**src/rtl/seq_chunk_adder_if.sv**
```systemverilog
// Start/busy/done handshake bundle between a controller and seq_chunk_adder.
interface seq_chunk_adder_if #(
  parameter int unsigned WIDTH = 8
) ();
  logic             start;
  logic [WIDTH-1:0] A;
  logic [WIDTH-1:0] B;
  logic             Cin;
  logic             sub;
  logic             busy;
  logic             done;
  logic [WIDTH-1:0] S;
  logic             Cout;
  logic             V;

  modport master (
    output start, A, B, Cin, sub,
    input  busy, done, S, Cout, V
  );

  modport slave (
    input  start, A, B, Cin, sub,
    output busy, done, S, Cout, V
  );
endinterface

```
**src/rtl/seq_chunk_adder.sv**
```systemverilog
// Multi-cycle add/subtract: CHUNK bits per clock with a registered inter-chunk carry.
// WIDTH >= 2 and CHUNK must divide WIDTH.
module seq_chunk_adder #(
  parameter int unsigned WIDTH = 8,
  parameter int unsigned CHUNK = 1
) (
  input  logic clk,
  input  logic rst,
  seq_chunk_adder_if.slave bus
);
  localparam int unsigned NCH  = WIDTH / CHUNK;
  localparam int unsigned IDXW = (NCH > 1) ? $clog2(NCH) : 1;
  localparam int unsigned CW   = CHUNK + 1;

  typedef enum logic [1:0] {IDLE, RUN, DONE} state_t;

  state_t            state, state_n;
  logic [WIDTH-1:0]  op_a, op_a_n;
  logic [WIDTH-1:0]  op_b, op_b_n;
  logic [WIDTH-1:0]  res, res_n;
  logic [WIDTH-1:0]  s_q, s_n;
  logic [IDXW-1:0]   idx, idx_n;
  logic              carry, carry_n;
  logic              cout_q, cout_n;
  logic              v_q, v_n;
  logic              busy_q, busy_n;
  logic              done_q, done_n;

  logic [CHUNK-1:0]  a_ch, b_ch;
  logic [CW-1:0]     sum;
  logic              cin_msb;

  // Current chunk slice and its ripple; the carry into the chunk MSB is
  // recovered from sum = a ^ b ^ cin at that bit.
  always_comb begin
    a_ch    = op_a[idx*CHUNK +: CHUNK];
    b_ch    = op_b[idx*CHUNK +: CHUNK];
    sum     = CW'(a_ch) + CW'(b_ch) + CW'(carry);
    cin_msb = sum[CHUNK-1] ^ a_ch[CHUNK-1] ^ b_ch[CHUNK-1];
  end

  // Next-state and next-output logic.
  always_comb begin
    state_n = state;
    op_a_n  = op_a;
    op_b_n  = op_b;
    res_n   = res;
    s_n     = s_q;
    idx_n   = idx;
    carry_n = carry;
    cout_n  = cout_q;
    v_n     = v_q;

    case (state)
      IDLE, DONE: begin
        if (bus.start) begin
          op_a_n  = bus.A;
          op_b_n  = bus.sub ? ~bus.B : bus.B;
          carry_n = bus.Cin ^ bus.sub;
          idx_n   = '0;
          state_n = RUN;
        end else begin
          state_n = IDLE;
        end
      end
      RUN: begin
        res_n[idx*CHUNK +: CHUNK] = sum[CHUNK-1:0];
        carry_n = sum[CHUNK];
        idx_n   = idx + IDXW'(1);
        if (idx == IDXW'(NCH - 1)) begin
          s_n     = res_n;
          cout_n  = sum[CHUNK];
          v_n     = cin_msb ^ sum[CHUNK];
          idx_n   = '0;
          state_n = DONE;
        end
      end
      default: state_n = IDLE;
    endcase

    busy_n = (state_n == RUN);
    done_n = (state_n == DONE);
  end

  always_ff @(posedge clk) begin
    if (rst) begin
      state  <= IDLE;
      op_a   <= '0;
      op_b   <= '0;
      res    <= '0;
      s_q    <= '0;
      idx    <= '0;
      carry  <= 1'b0;
      cout_q <= 1'b0;
      v_q    <= 1'b0;
      busy_q <= 1'b0;
      done_q <= 1'b0;
    end else begin
      state  <= state_n;
      op_a   <= op_a_n;
      op_b   <= op_b_n;
      res    <= res_n;
      s_q    <= s_n;
      idx    <= idx_n;
      carry  <= carry_n;
      cout_q <= cout_n;
      v_q    <= v_n;
      busy_q <= busy_n;
      done_q <= done_n;
    end
  end

  assign bus.S    = s_q;
  assign bus.Cout = cout_q;
  assign bus.V    = v_q;
  assign bus.busy = busy_q;
  assign bus.done = done_q;
endmodule

```
**src/flat_wrapper.sv**
```systemverilog
// flat-port wrapper written by rule: the top's interface ports become plain ports
module seq_chunk_adder_flat 
#(
  parameter int unsigned WIDTH = 8,
  parameter int unsigned CHUNK = 1
)
  (clk, rst, bus_start, bus_A, bus_B, bus_Cin, bus_sub, bus_busy, bus_done, bus_S, bus_Cout, bus_V);
  seq_chunk_adder_if #(.WIDTH(WIDTH)) bus_i ();
  input  logic clk;
  input  logic rst;
  input wire logic [$bits(bus_i.start)-1:0] bus_start;
  input wire logic [$bits(bus_i.A)-1:0] bus_A;
  input wire logic [$bits(bus_i.B)-1:0] bus_B;
  input wire logic [$bits(bus_i.Cin)-1:0] bus_Cin;
  input wire logic [$bits(bus_i.sub)-1:0] bus_sub;
  output wire logic [$bits(bus_i.busy)-1:0] bus_busy;
  output wire logic [$bits(bus_i.done)-1:0] bus_done;
  output wire logic [$bits(bus_i.S)-1:0] bus_S;
  output wire logic [$bits(bus_i.Cout)-1:0] bus_Cout;
  output wire logic [$bits(bus_i.V)-1:0] bus_V;
  assign bus_i.start = bus_start;
  assign bus_i.A = bus_A;
  assign bus_i.B = bus_B;
  assign bus_i.Cin = bus_Cin;
  assign bus_i.sub = bus_sub;
  assign bus_busy = bus_i.busy;
  assign bus_done = bus_i.done;
  assign bus_S = bus_i.S;
  assign bus_Cout = bus_i.Cout;
  assign bus_V = bus_i.V;
  seq_chunk_adder #(.WIDTH(WIDTH), .CHUNK(CHUNK)) u_core (.clk(clk), .rst(rst), .bus(bus_i));
endmodule
```
**config.mk**
```make
export PLATFORM = ihp-sg13g2
export DESIGN_NAME = seq_chunk_adder_flat
export DESIGN_NICKNAME = d
export VERILOG_FILES = /design/src/rtl/seq_chunk_adder_if.sv /design/src/rtl/seq_chunk_adder.sv /design/src/flat_wrapper.sv
export SDC_FILE = /design/constraint.sdc
export NUM_CORES = 1
export LEC_CHECK = 0
export BUFFER_PORTS_ARGS = -buffer_cell sg13g2_buf_2
export CORE_MARGIN = 20
export CORE_UTILIZATION = 60
export CTS_CLUSTER_DIAMETER = 40
export CTS_CLUSTER_SIZE = 6
export DETAILED_ROUTE_END_ITERATION = 6
export GPL_TIMING_DRIVEN = 1
export MAX_ROUTING_LAYER = Metal4
export PLACE_DENSITY = 0.86
export SKIP_CTS_REPAIR_TIMING = 1
export SLEW_MARGIN = 10
export SYNTH_ARGS = -nofsm -noshare
export SYNTH_HDL_FRONTEND = slang
export SYNTH_SLANG_ARGS = --single-unit
```
**constraint.sdc**
```tcl
create_clock -name clk -period 3.2 [get_ports clk]
set_clock_uncertainty 0.05 [all_clocks]
set_input_delay 0.64 -clock clk [delete_from_list [all_inputs] [get_ports clk]]
set_output_delay 0.64 -clock clk [all_outputs]
set_load 0.01 [all_outputs]
```
# Word level (Yosys, flattened, before mapping)
# Index checks and enable logic that the tools add are counted.
# classes
mul	0
bitwise	5
addsub	3
n_eq_ne	6
magnitude_cmp	2
n_reduce_logical	7
div_mod_pow	0
muxes	12
shifts	2
# op_table
op	n
8-bit by 4-bit variable part select with 1-bit output	2
8-bit bitwise mux	1
8-bit 2-to-1 mux	1
8-bit NOT	1
3-bit 2-to-1 mux	2
3-bit case mux with 2 select lines	1
2-bit AND reduction	3
2-bit by 1-bit equality test with 1-bit output (second input constant)	2
2-bit equality test (second input constant)	2
3-bit by 4-bit less-than comparator with 1-bit output (second input constant)	1
2-bit case mux with 2 select lines	1
1-bit XOR	4
3-bit by 1-bit adder with 3-bit output (second input constant)	1
1-bit demux with 3-bit select	1
3-bit equality test (second input constant)	1
3-bit by 1-bit greater-or-equal comparator with 1-bit output (second input constant)	1
1-bit 2-to-1 mux	3
1-bit by 1-bit adder with 2-bit output	1
2-bit by 1-bit adder with 2-bit output	1
2-bit logical NOT	1
2-bit 2-to-1 mux	1
2-bit != test (second input constant)	1
1-bit case mux with 2 select lines	1
2-bit nonzero test	1
other kinds (2)	2
# word_totals
word_cells	48
out_inout_bits	12
mem_bits_ro	0
reg_bits	42
ramBits	0
mem_count	0
latch_bits	0

# Longest topological paths before layout
# Gate-level depths: netlist of the first run.
# logic_depth
word_depth	6
ltp_mapped	8
depth_no_buf	6

# Worst setup path after synthesis of the first run
# OpenSTA, ideal clock, no wires.
# synth_path
kind	input -> register
start	input port bus_sub
end	register u_core.carry
cell_stages	5
setup_ns	0.125
path_buffers	1
required_ns	3.025
path_slack_ns	1.852
arrival_ns	1.173
path_cell_list	buf_1 > xnor2_1 > nor2_1 > a221oi_1 > a21oi_1
# synth_via
elab_chain_cells	3
# synth_lines
element	line_no	rtl
start: declaration	flat_wrapper.sv:15	input wire logic [$bits(bus_i.sub)-1:0] bus_sub;
1-bit XOR	seq_chunk_adder.sv:59	carry_n = bus.Cin ^ bus.sub;
1-bit 2-to-1 mux	seq_chunk_adder.sv:56	if (bus.start) begin
1-bit case mux with 2 select lines	seq_chunk_adder.sv:54	case (state)
end signal: assignment	seq_chunk_adder.sv:105	carry <= carry_n;
end: declaration	seq_chunk_adder.sv:23	logic carry, carry_n;
# No other way between the ends. The select of a mux whose other input is x is not followed.
# A chain may end at the register's enable or synchronous reset.

# Final worst setup path of the first run
# layout_path
start	register u_core.idx[0]
end	register u_core.res[0]
# layout_via
elab_chain_cells	5
# layout_lines
element	line_no	rtl
start: declaration	seq_chunk_adder.sv:22	logic [IDXW-1:0] idx, idx_n;
start signal: assignment	seq_chunk_adder.sv:104	idx <= idx_n;
parallel branches: the longest is 4 deep, another holds 1-bit by 1-bit adder with 2-bit output	n/a	
8-bit bitwise mux *	seq_chunk_adder.sv:67	res_n[idx*CHUNK +: CHUNK] = sum[CHUNK-1:0];
end signal: assignment	seq_chunk_adder.sv:102	res <= res_n;
end: declaration	seq_chunk_adder.sv:20	logic [WIDTH-1:0] res, res_n;
# Mark *: on every way between the ends.

==> results of run 1 <==
==> final cells by class <==
| type | instances | area [um2] | share of cell area (%) |
|---|---|---|---|
| sequential | 39 | 1910 | 43.6 |
| clock buffer | 9 | 131 | 2.98 |
| clock inverter | 1 | 5.44 | 0.124 |
| tie | 39 | 283 | 6.46 |
| inverter | 4 | 21.8 | 0.497 |
| timing repair buffer | 49 | 414 | 9.45 |
| multi-input combinational | 176 | 1610 | 36.8 |
==> worst max-delay path, delay by kind of cell (launching register included) <==
| kind | cells | cell delay, ns |
|---|---|---|
| buffers and inverters | 1 | 0.14 |
| AO/OA/AOI/OAI | 4 | 0.73 |
| multiplexers | 1 | 0.19 |
| AND/OR/NAND/NOR | 1 | 0.19 |
| flip-flops | 1 | 0.21 |
==> final timing paths <==
kind / end / cells after the start / start / slack [ns]
setup reg to reg: u_core.res[0]$_SDFFE_PP0P_ / 7 / u_core.idx[0]$_SDFFE_PP0P_ / 1.56
hold reg to reg: u_core.bus.S[6]$_SDFFE_PP0P_ / 2 / u_core.bus.S[6]$_SDFFE_PP0P_ / 0.25
hold / removal: u_core.bus.S[6]$_SDFFE_PP0P_ / 2 / u_core.bus.S[6]$_SDFFE_PP0P_ / 0.25
setup / recovery: u_core.res[0]$_SDFFE_PP0P_ / 7 / u_core.idx[0]$_SDFFE_PP0P_ / 1.56
==> routing by layer <==
metal / part of all wire, % / routed length [um] / vias to the layer above
Metal5: 0 / 0 / -
Metal2: 56 / 3350 / 696
Metal4: 2.4 / 141 / 0
Metal3: 41 / 2460 / 29
Metal1: - / - / 948
==> through the flow <==
| stage | area [um2] | util, % | worst slack (ns) |
|---|---|---|---|
| after floorplan | 4010 | - | 1.85 |
| after global placement | 4240 | 71.3 | 1.61 |
| after detailed placement | 4240 | 71.3 | 1.57 |
| after CTS | 4380 | 73.6 | 1.60 |
| after global routing | 4380 | 73.6 | 1.43 |
| final | 4380 | 73.6 | 1.56 |
==> sequential cells by signal (all words and copies together) (netlist names) <==
signal           count
u_core.bus.Cout      1
u_core.idx           3
u_core.bus.busy      1
u_core.op_b          8
u_core.state         1
u_core.carry         1
u_core.op_a          8
u_core.res           7
u_core.bus.S         8
u_core.bus.V         1
==> kinds of logic (layout without fill, tap and decap cells) <==
| kind of cell | after synthesis | after routing | share of synthesized area [%] |
|---|---|---|---|
| buffers and inverters | 21 | 63 | 5.49 |
| DFF | 39 | 39 | 51.1 |
| muxes | 6 | 6 | 2.91 |
| other | 1 | 39 | 0.194 |
| and+or+nand+nor | 105 | 105 | 22.5 |
| AOI/OAI and AO/OA | 56 | 56 | 14.2 |
| xor gates and xnor gates | 9 | 9 | 3.50 |
==> Yosys cell counts, drive strengths merged <==
master	n	area share (%)
nor2	30	5.8
a22oi	4	1.2
inv	4	0.58
a21o	1	0.39
and3	1	0.34
xnor2	1	0.39
and4	1	0.39
dfrbpq	39	51
a221oi	2	0.78
nor3	13	3.2
nand2	38	7.4
mux2	6	2.9
buf	17	4.9
a21oi	31	7.5
nand3b	1	0.34
nand2b	9	2.2
o21ai	18	4.4
nor2b	5	1.2
nand3	4	0.97
tiehi	1	0.19
and2	2	0.49
xor2	8	3.1
or2	1	0.24
==> power by group through the flow <==
stage / combinational, mW / clock [mW] / sequential [mW]
2_1_floorplan: 0.0647 / 0 / 0.694
3_3_place_gp: 0.0781 / 0 / 0.695
3_5_place_dp: 0.0802 / 0 / 0.696
4_1_cts: 0.0804 / 0.210 / 0.688
5_1_grt: 0.0918 / 0.226 / 0.689
6_report: 0.0817 / 0.206 / 0.688
==> impl_metrics.tcl, run 1 <==
set metrics [dict create \
    clk_latency_ns 0.22 \
    routed-via-count 1673 \
    tapCellCount 0 \
    antenna_cells 0 \
    h-tree-depth 3 \
    cp.required_ns 3.25 \
    syn_area_um2 3740 \
    path_class "reg -> reg" \
    row_count 20 \
    grt_util_metal2_pct 16.7 \
    gr-usage-metal4_pct 0.103 \
    drc_errors 0 \
    worst_path_most_repeated_cell "a22oi_1" \
    finalPower_mw 0.976 \
    drtIter0Drc 109 \
    drv_fanout 0 \
    grt_pass1_vias 1717 \
    syn_avg_cell_area_um2 15.8 \
    final_cell_mix "39 x dfrbpq_1, 39 x tiehi, 38 x nand2_1" \
    final_antenna_net_count 0 \
    fp.dieArea_um2 14100 \
    fin_crit_sh_pct 51.1 \
    worstSetupStartpointType "register" \
    tns_ns 0 \
    syn2layout_area_growth_pct 17.2 \
    drive_gt1_share_pct 13.2 \
    slew_viol_final 0 \
    finalNonFillerCells 317 \
    numPortBuffers 32 \
    path_clk_slew_ns 0.04 \
    critPathMaxFanout 8 \
    clkSinkCount 39 \
    arrival_ns 1.69 \
    internal_power_mw 0.818 \
    period_needed_ns 1.64 \
    grt_max_degree 9 \
    switching_share_pct 16.1 \
    core_area_um2 5950 \
    p_sw_mw 0.157 \
    grt_usage_pct 8.66 \
    final_hold_viol_count 0 \
    status "finished clean" \
    seqPwrFrac_pct 70.5 \
    synthDistinctLibCells 26 \
    p_leak_nw 117 \
    metal3_usage_pct 9.03 \
    slowest_delay_ns 0.32 \
    worst_pin_slew_ns 0.342 \
    whs_ns 0.247 \
    cts_tree "built" \
    ioPinCount 33 \
    gr-total-overflow 0 \
    p_comb_share_pct 8.4 \
    irDropWorstVdd_mv 5.05 \
    rsz0062_at_grt "false" \
    die_h_um 119 \
    dp.cells 307 \
    final_nets 339 \
    wl_um 5950 \
    cp-end-kind "register" \
    setup_viol 0 \
    n_fill_cell 293 \
    pwr-share-clk_pct 21.1 \
    cts_max_path_buffers 2 \
    viasPerCell 5.28 \
    cp_slowest_cell "a22oi_1" \
    die_width_um 119 \
    syn_inst 237 \
    cts_buffers 9 \
    hold_path.class "reg -> reg" \
    top_usage_layer "Metal2" \
    yosysWarnings 1 \
    dpl.hpwl_um 4770 \
    synth_seq_cells 39 \
    antenna_found_initial 0 \
    cts-root-buf "buf_4" \
    slew-limit-headroom_pct 86.4 \
    dr.pass1.iters 4 \
    gp_congestion 0.598 \
    drt-wirelength-per-cell_um 18.8 \
    grt_pass1_wl_um 9700 \
    cp_cell_sequence "buf_1 > mux2_1 > a22oi_1 > nand3_1 > a22oi_1 > o21ai_1 > a21oi_1" \
    power.density_nw_per_um2 223 \
    initial_core_util_pct 62.8 \
    drv_cap 0 \
    fmax_mhz 611 \
    yosysSeqAreaShare_pct 51.1 \
]
Power figures use the tool's default switching activity.
==> run 2: changes to the inputs <==
- ABC_AREA: default -> 1
- CORE_UTILIZATION: 60 -> 57
- PLACE_DENSITY: 0.86 -> 0.81
- clock period: 3.2 -> 1.6 ns (I/O delays scaled with it)
==> run 2 against run 1 <==
  * Fmax is 15% higher
  * Non-clock buffer count grew 3
  * Worst hold slack got worse by 0.026 ns
  * Area after synthesis up 5.7%
  * Design area grew 6.7%
  * Largest cell class unchanged
  * Utilization fell by 2.7 points
  * Critical endpoint is now u_core.res[5]$_SDFFE_PP0P_
==> impl_metrics.tcl, run 2 <==
set metrics [dict create \
    tns_ns 0 \
    p_leak_nw 139 \
    viasPerCell 5.22 \
    critical_path_buf_inv_count 3 \
    drt-wirelength-per-cell_um 20.0 \
    drive_gt1_share_pct 24.3 \
    setup_viol 0 \
    cts_max_path_buffers 2 \
    final_area_um2 4670 \
    gp_congestion 0.608 \
    grt_max_degree 9 \
    slew-limit-headroom_pct 91.3 \
    irDropWorstVdd_mv 4.19 \
    cp_cell_sequence "buf_2 > inv_2 > nor3_2 > nand2_1 > o21ai_1 > nor2_1 > nand2_1 > nand3_1 > buf_4 > nand3_1 > nand2_2 > a21oi_2" \
    h-tree-depth 3 \
    dr.pass1.iters 4 \
    slew_viol_final 0 \
    worstSetupStartpointType "register" \
    routed-via-count 1785 \
    yosys.area.top_type "dfrbpq_1" \
    n_fill_cell 342 \
    routed-wl-metal4_um 121 \
    status "finished clean" \
    drtIter0Drc 77 \
    ioPinCount 33 \
    dpl_cell_area_um2 4530 \
    utilization_pct 70.9 \
    dpl.hpwl_um 5430 \
    hold_path.class "in -> reg" \
    dr_wl_metal3_um 2650 \
    worst_pin_slew_ns 0.219 \
    syn_inst 256 \
    netlist_top_cells_area "dfrbpq_1 48%, o21ai_1 8.7%, a21oi_1 6.0%" \
    cts_tree "built" \
    final_hold_viol_count 0 \
    clkSinkCount 39 \
    cp.required_ns 1.65 \
    wl_metal2_um 4060 \
    yosysSeqAreaShare_pct 48.4 \
    die_h_um 123 \
    cp-end-kind "register" \
    clk_latency_ns 0.23 \
    core_area_um2 6590 \
    cpLargestDelayFamily "simple AND/OR/NAND/NOR gates" \
    final_cell_mix "39 x dfrbpq_1, 39 x tiehi, 38 x o21ai_1" \
    drc_errors 0 \
    drv_cap 0 \
    path_class "reg -> reg" \
    cts-root-buf "buf_4" \
    cp_slowest_cell "dfrbpq_1" \
    multi_input_area_um2 1710 \
    yosysWarnings 1 \
    syn_area_um2 3950 \
    fp.dieArea_um2 15200 \
    syn2layout_area_growth_pct 18.3 \
    grt_pass1_vias 1827 \
    seq_area_um2 1910 \
    syn_avg_cell_area_um2 15.4 \
    arrival_ns 1.47 \
    yosys-top-cells-count "39 x dfrbpq_1, 38 x o21ai_1, 26 x a21oi_1, 25 x inv_1, 22 x nand2_1" \
    fmax_mhz 704 \
    synth.top_cell.area_share_pct 48.4 \
    ys.flop_type "dfrbpq_1" \
    gr-total-overflow 0 \
    slowest_delay_ns 0.27 \
    row_count 21 \
    drv_fanout 0 \
    fin_crit_sh_pct 88.8 \
    power.density_nw_per_um2 439 \
    initial_core_util_pct 59.9 \
    synthDistinctLibCells 28 \
    critPathMaxFanout 8 \
    antenna_cells 0 \
    tapCellCount 0 \
    grt_usage_pct 9.03 \
    path_clk_slew_ns 0.04 \
    final_nets 364 \
    period_needed_ns 1.42 \
    yosys.cell_count.top_type "dfrbpq_1" \
    synth_seq_cells 39 \
    grt_pass1_wl_um 11000 \
    die_width_um 123 \
    antenna_found_initial 0 \
    rsz0062_at_grt "false" \
    final_antenna_net_count 0 \
    wl_um 6820 \
    numPortBuffers 32 \
    cts_buffers 9 \
]
-- run 2: metrics by stage --
| step | power (mW) | worst slack [ns] | hold slack, ns | instances |
|---|---|---|---|---|
| after floorplan | 1.58 | 0.414 | 0.216 | 294 |
| after global placement | 1.63 | 0.174 | 0.229 | 332 |
| after detailed placement | 1.64 | 0.164 | 0.237 | 332 |
| after CTS | 2.06 | 0.140 | 0.212 | 342 |
| after global routing | 2.13 | 0.0448 | 0.204 | 342 |
| final | 2.05 | 0.179 | 0.221 | 342 |
-- run 2: area by class of cell --
class	instances	area share [%]
inverter	27	3.22
sequential	39	40.9
multi-input combinational	175	36.7
tie	39	6.06
timing repair buffer	52	10.2
clock buffer	9	2.80
clock inverter	1	0.117
-- run 2: power by group --
part           internal [mW]  switching [mW]
logic                 0.0834           0.137
clock network          0.208           0.215
registers               1.38          0.0227
-- run 2: path summary, 6_finish.rpt --
check,from,to,slack (ns),cells after the start
setup / recovery,u_core.idx[0]$_SDFFE_PP0P_,u_core.res[5]$_SDFFE_PP0P_,0.18,12
hold / removal,rst,u_core.idx[1]$_SDFFE_PP0P_,0.22,2
setup reg to reg,u_core.idx[0]$_SDFFE_PP0P_,u_core.res[5]$_SDFFE_PP0P_,0.18,12
hold reg to reg,u_core.op_a[2]$_SDFFE_PP0P_,u_core.op_a[2]$_SDFFE_PP0P_,0.25,2
-- run 2: logic make-up (layout without fill, tap and decap cells) --
family | Yosys count | count (layout) | synth area share, %
compound gates | 79 | 79 | 20.1
xor+xnor | 9 | 9 | 3.31
buf+inv | 41 | 89 | 8.04
flops | 39 | 39 | 48.4
other cells | 1 | 39 | 0.184
simple gates | 87 | 87 | 19.9
-- run 2: metal layers --
metal / GRT usage (%) / share of wire (%)
Metal2: 17.9 / 59
Metal3: 9.15 / 39
Metal4: 0 / 1.8
Metal5: - / 0
==> run 3: changes to the inputs <==
- CORE_MARGIN: 20 -> default
- CTS_CLUSTER_DIAMETER: 40 -> default
- REMOVE_ABC_BUFFERS: default -> 1
==> run 3 against run 2 <==
  * Sequential power is essentially flat
  * Highest routed layer unchanged
  * Register-to-register slack lost 0.02 ns
  * Utilization is essentially flat
  * Wire length shrank 4.7%
  * Die area shrank 8.0%
  * First-iteration DRC count grew 51%
  * Fmax shrank 1.4%
  * Critical path type unchanged
  * Global-route usage grew 0.49 points
  * Non-clock buffer count shrank 1
==> impl_metrics.tcl, run 3 (synthesized netlist as in run 2, its figures left out) <==
set metrics [dict create \
    irDropWorstVdd_mv 6.90 \
    critPathMaxFanout 8 \
    drv_cap 0 \
    final_antenna_net_count 0 \
    dr.pass1.iters 4 \
    hold_start "rst" \
    rsz0062_at_grt "false" \
    antenna_cells 0 \
    path_clk_slew_ns 0.04 \
    cp-end-kind "register" \
    wl_metal2_um 3690 \
    grt_pass1_vias 1893 \
    drc_errors 0 \
    final_common_cell "tiehi" \
    cts-root-buf "buf_4" \
    viasPerCell 5.37 \
    reg2regPathDepth 10 \
    n_fill_cell 314 \
    tns_ns 0 \
    setup_viol 0 \
    cp_slowest_cell "dfrbpq_1" \
    slowest_delay_ns 0.24 \
    pre_cts_slack_ns 0.164 \
    clk_latency_ns 0.22 \
    grt_max_degree 9 \
    arrival_ns 1.50 \
    final_nets 363 \
    core_area_um2 6550 \
    fp.dieArea_um2 14000 \
    drv_fanout 0 \
    grt_pass1_wl_um 10700 \
    postLayoutSetupSlackWorst_ns 0.159 \
    final_hold_viol_count 0 \
    status "finished clean" \
    cts_buffers 9 \
    cp_cell_sequence "buf_2 > nand3_1 > o21ai_1 > nor2_1 > nand2_1 > nand3_1 > buf_1 > nand3_1 > nand2_2 > a21oi_2" \
    final_cell_mix "39 x tiehi, 38 x o21ai_1, 38 x dfrbpq_1" \
    wl_um 6500 \
    slew-limit-headroom_pct 90.4 \
    path_class "reg -> reg" \
    regToRegStartpoint "u_core.idx[2]$_SDFFE_PP0P_" \
    clkSinkCount 39 \
    fmax_mhz 694 \
    fin_crit_sh_pct 90.0 \
    die_h_um 118 \
    worstSetupStartpointType "register" \
    cts_max_path_buffers 2 \
    routed-wl-metal4_um 144 \
    power.density_nw_per_um2 439 \
    hold_path_depth 2 \
    finalPower_mw 2.04 \
    utilization_pct 70.8 \
    numPortBuffers 32 \
    drive_gt1_share_pct 24.3 \
    initial_core_util_pct 60.2 \
    p_leak_nw 144 \
    crit_start "u_core.idx[2]$_SDFFE_PP0P_" \
    drt-wirelength-per-cell_um 19.1 \
    gr-total-overflow 0 \
    h-tree-depth 3 \
    cp.required_ns 1.66 \
    worst_path_most_repeated_cell "nand3_1" \
    seq_area_um2 1910 \
    gp_congestion 0.603 \
    row_count 21 \
    multi_input_area_um2 1710 \
    antenna_found_initial 0 \
    die_width_um 118 \
    ioPinCount 33 \
    drtIter0Drc 116 \
    slew_viol_final 0 \
    period_needed_ns 1.44 \
    tapCellCount 0 \
    dpl.hpwl_um 5240 \
    grt_usage_pct 9.52 \
    syn2layout_area_growth_pct 17.6 \
    worst_pin_slew_ns 0.240 \
    routed-via-count 1831 \
    dr_wl_metal3_um 2670 \
    hold_path.class "in -> reg" \
    cts_tree "built" \
]
-- run 3: cell count changes in the layout (fill, tap and decap cells not counted) --
| cell | delta |
|---|---|
| buf_8 | -1 |
| buf_2 | +1 |
| dfrbpq_2 | +1 |
| dfrbpq_1 | -1 |
| buf_4 | -1 |
-- run 3: report_power, final --
part           internal (mW)  switching, mW
sequential              1.38         0.0242
clock                  0.208          0.208
combinational         0.0798          0.133
-- run 3: layout make-up --
type                            instances  share of cell area, %
Timing Repair Buffer                   51                   9.65
Clock inverter                          1                  0.117
Sequential cell                        39                   41.2
Multi-Input combinational cell        175                   36.9
Inverter                               27                   3.24
Clock buffer                            9                   2.81
Tie cell                               39                   6.10
-- run 3: critical path: cells and delay by family (launching register included) --
| family | cells | cell delay [ns] |
|---|---|---|
| and+or+nand+nor | 6 | 0.54 |
| buffers and inverters | 2 | 0.30 |
| DFF | 1 | 0.24 |
| AOI/OAI and AO/OA | 2 | 0.20 |
-- run 3: routing by layer --
| layer | track usage (%) | up-vias | share of wire (%) |
|---|---|---|---|
| Metal1 | - | 1005 | - |
| Metal2 | 18.4 | 799 | 57 |
| Metal5 | - | - | 0 |
| Metal4 | 0 | 0 | 2.2 |
| Metal3 | 10.0 | 27 | 41 |
-- run 3: worst paths after layout --
check        slack (ns)                           end
min                0.23     u_core.bus.V$_SDFFE_PP0P_
max reg2reg        0.16  u_core.bus.S[3]$_SDFFE_PP0P_
min reg2reg        0.25   u_core.op_a[4]$_SDFFE_PP0P_
max                0.16  u_core.bus.S[3]$_SDFFE_PP0P_
-- run 3: stage by stage --
stage	hold WS, ns	instances	instance area [um2]
2_1_floorplan	0.217	280	4060
3_3_place_gp	0.232	331	4510
3_5_place_dp	0.233	331	4510
4_1_cts	0.220	341	4640
5_1_grt	0.223	341	4640
6_report	0.228	341	4640
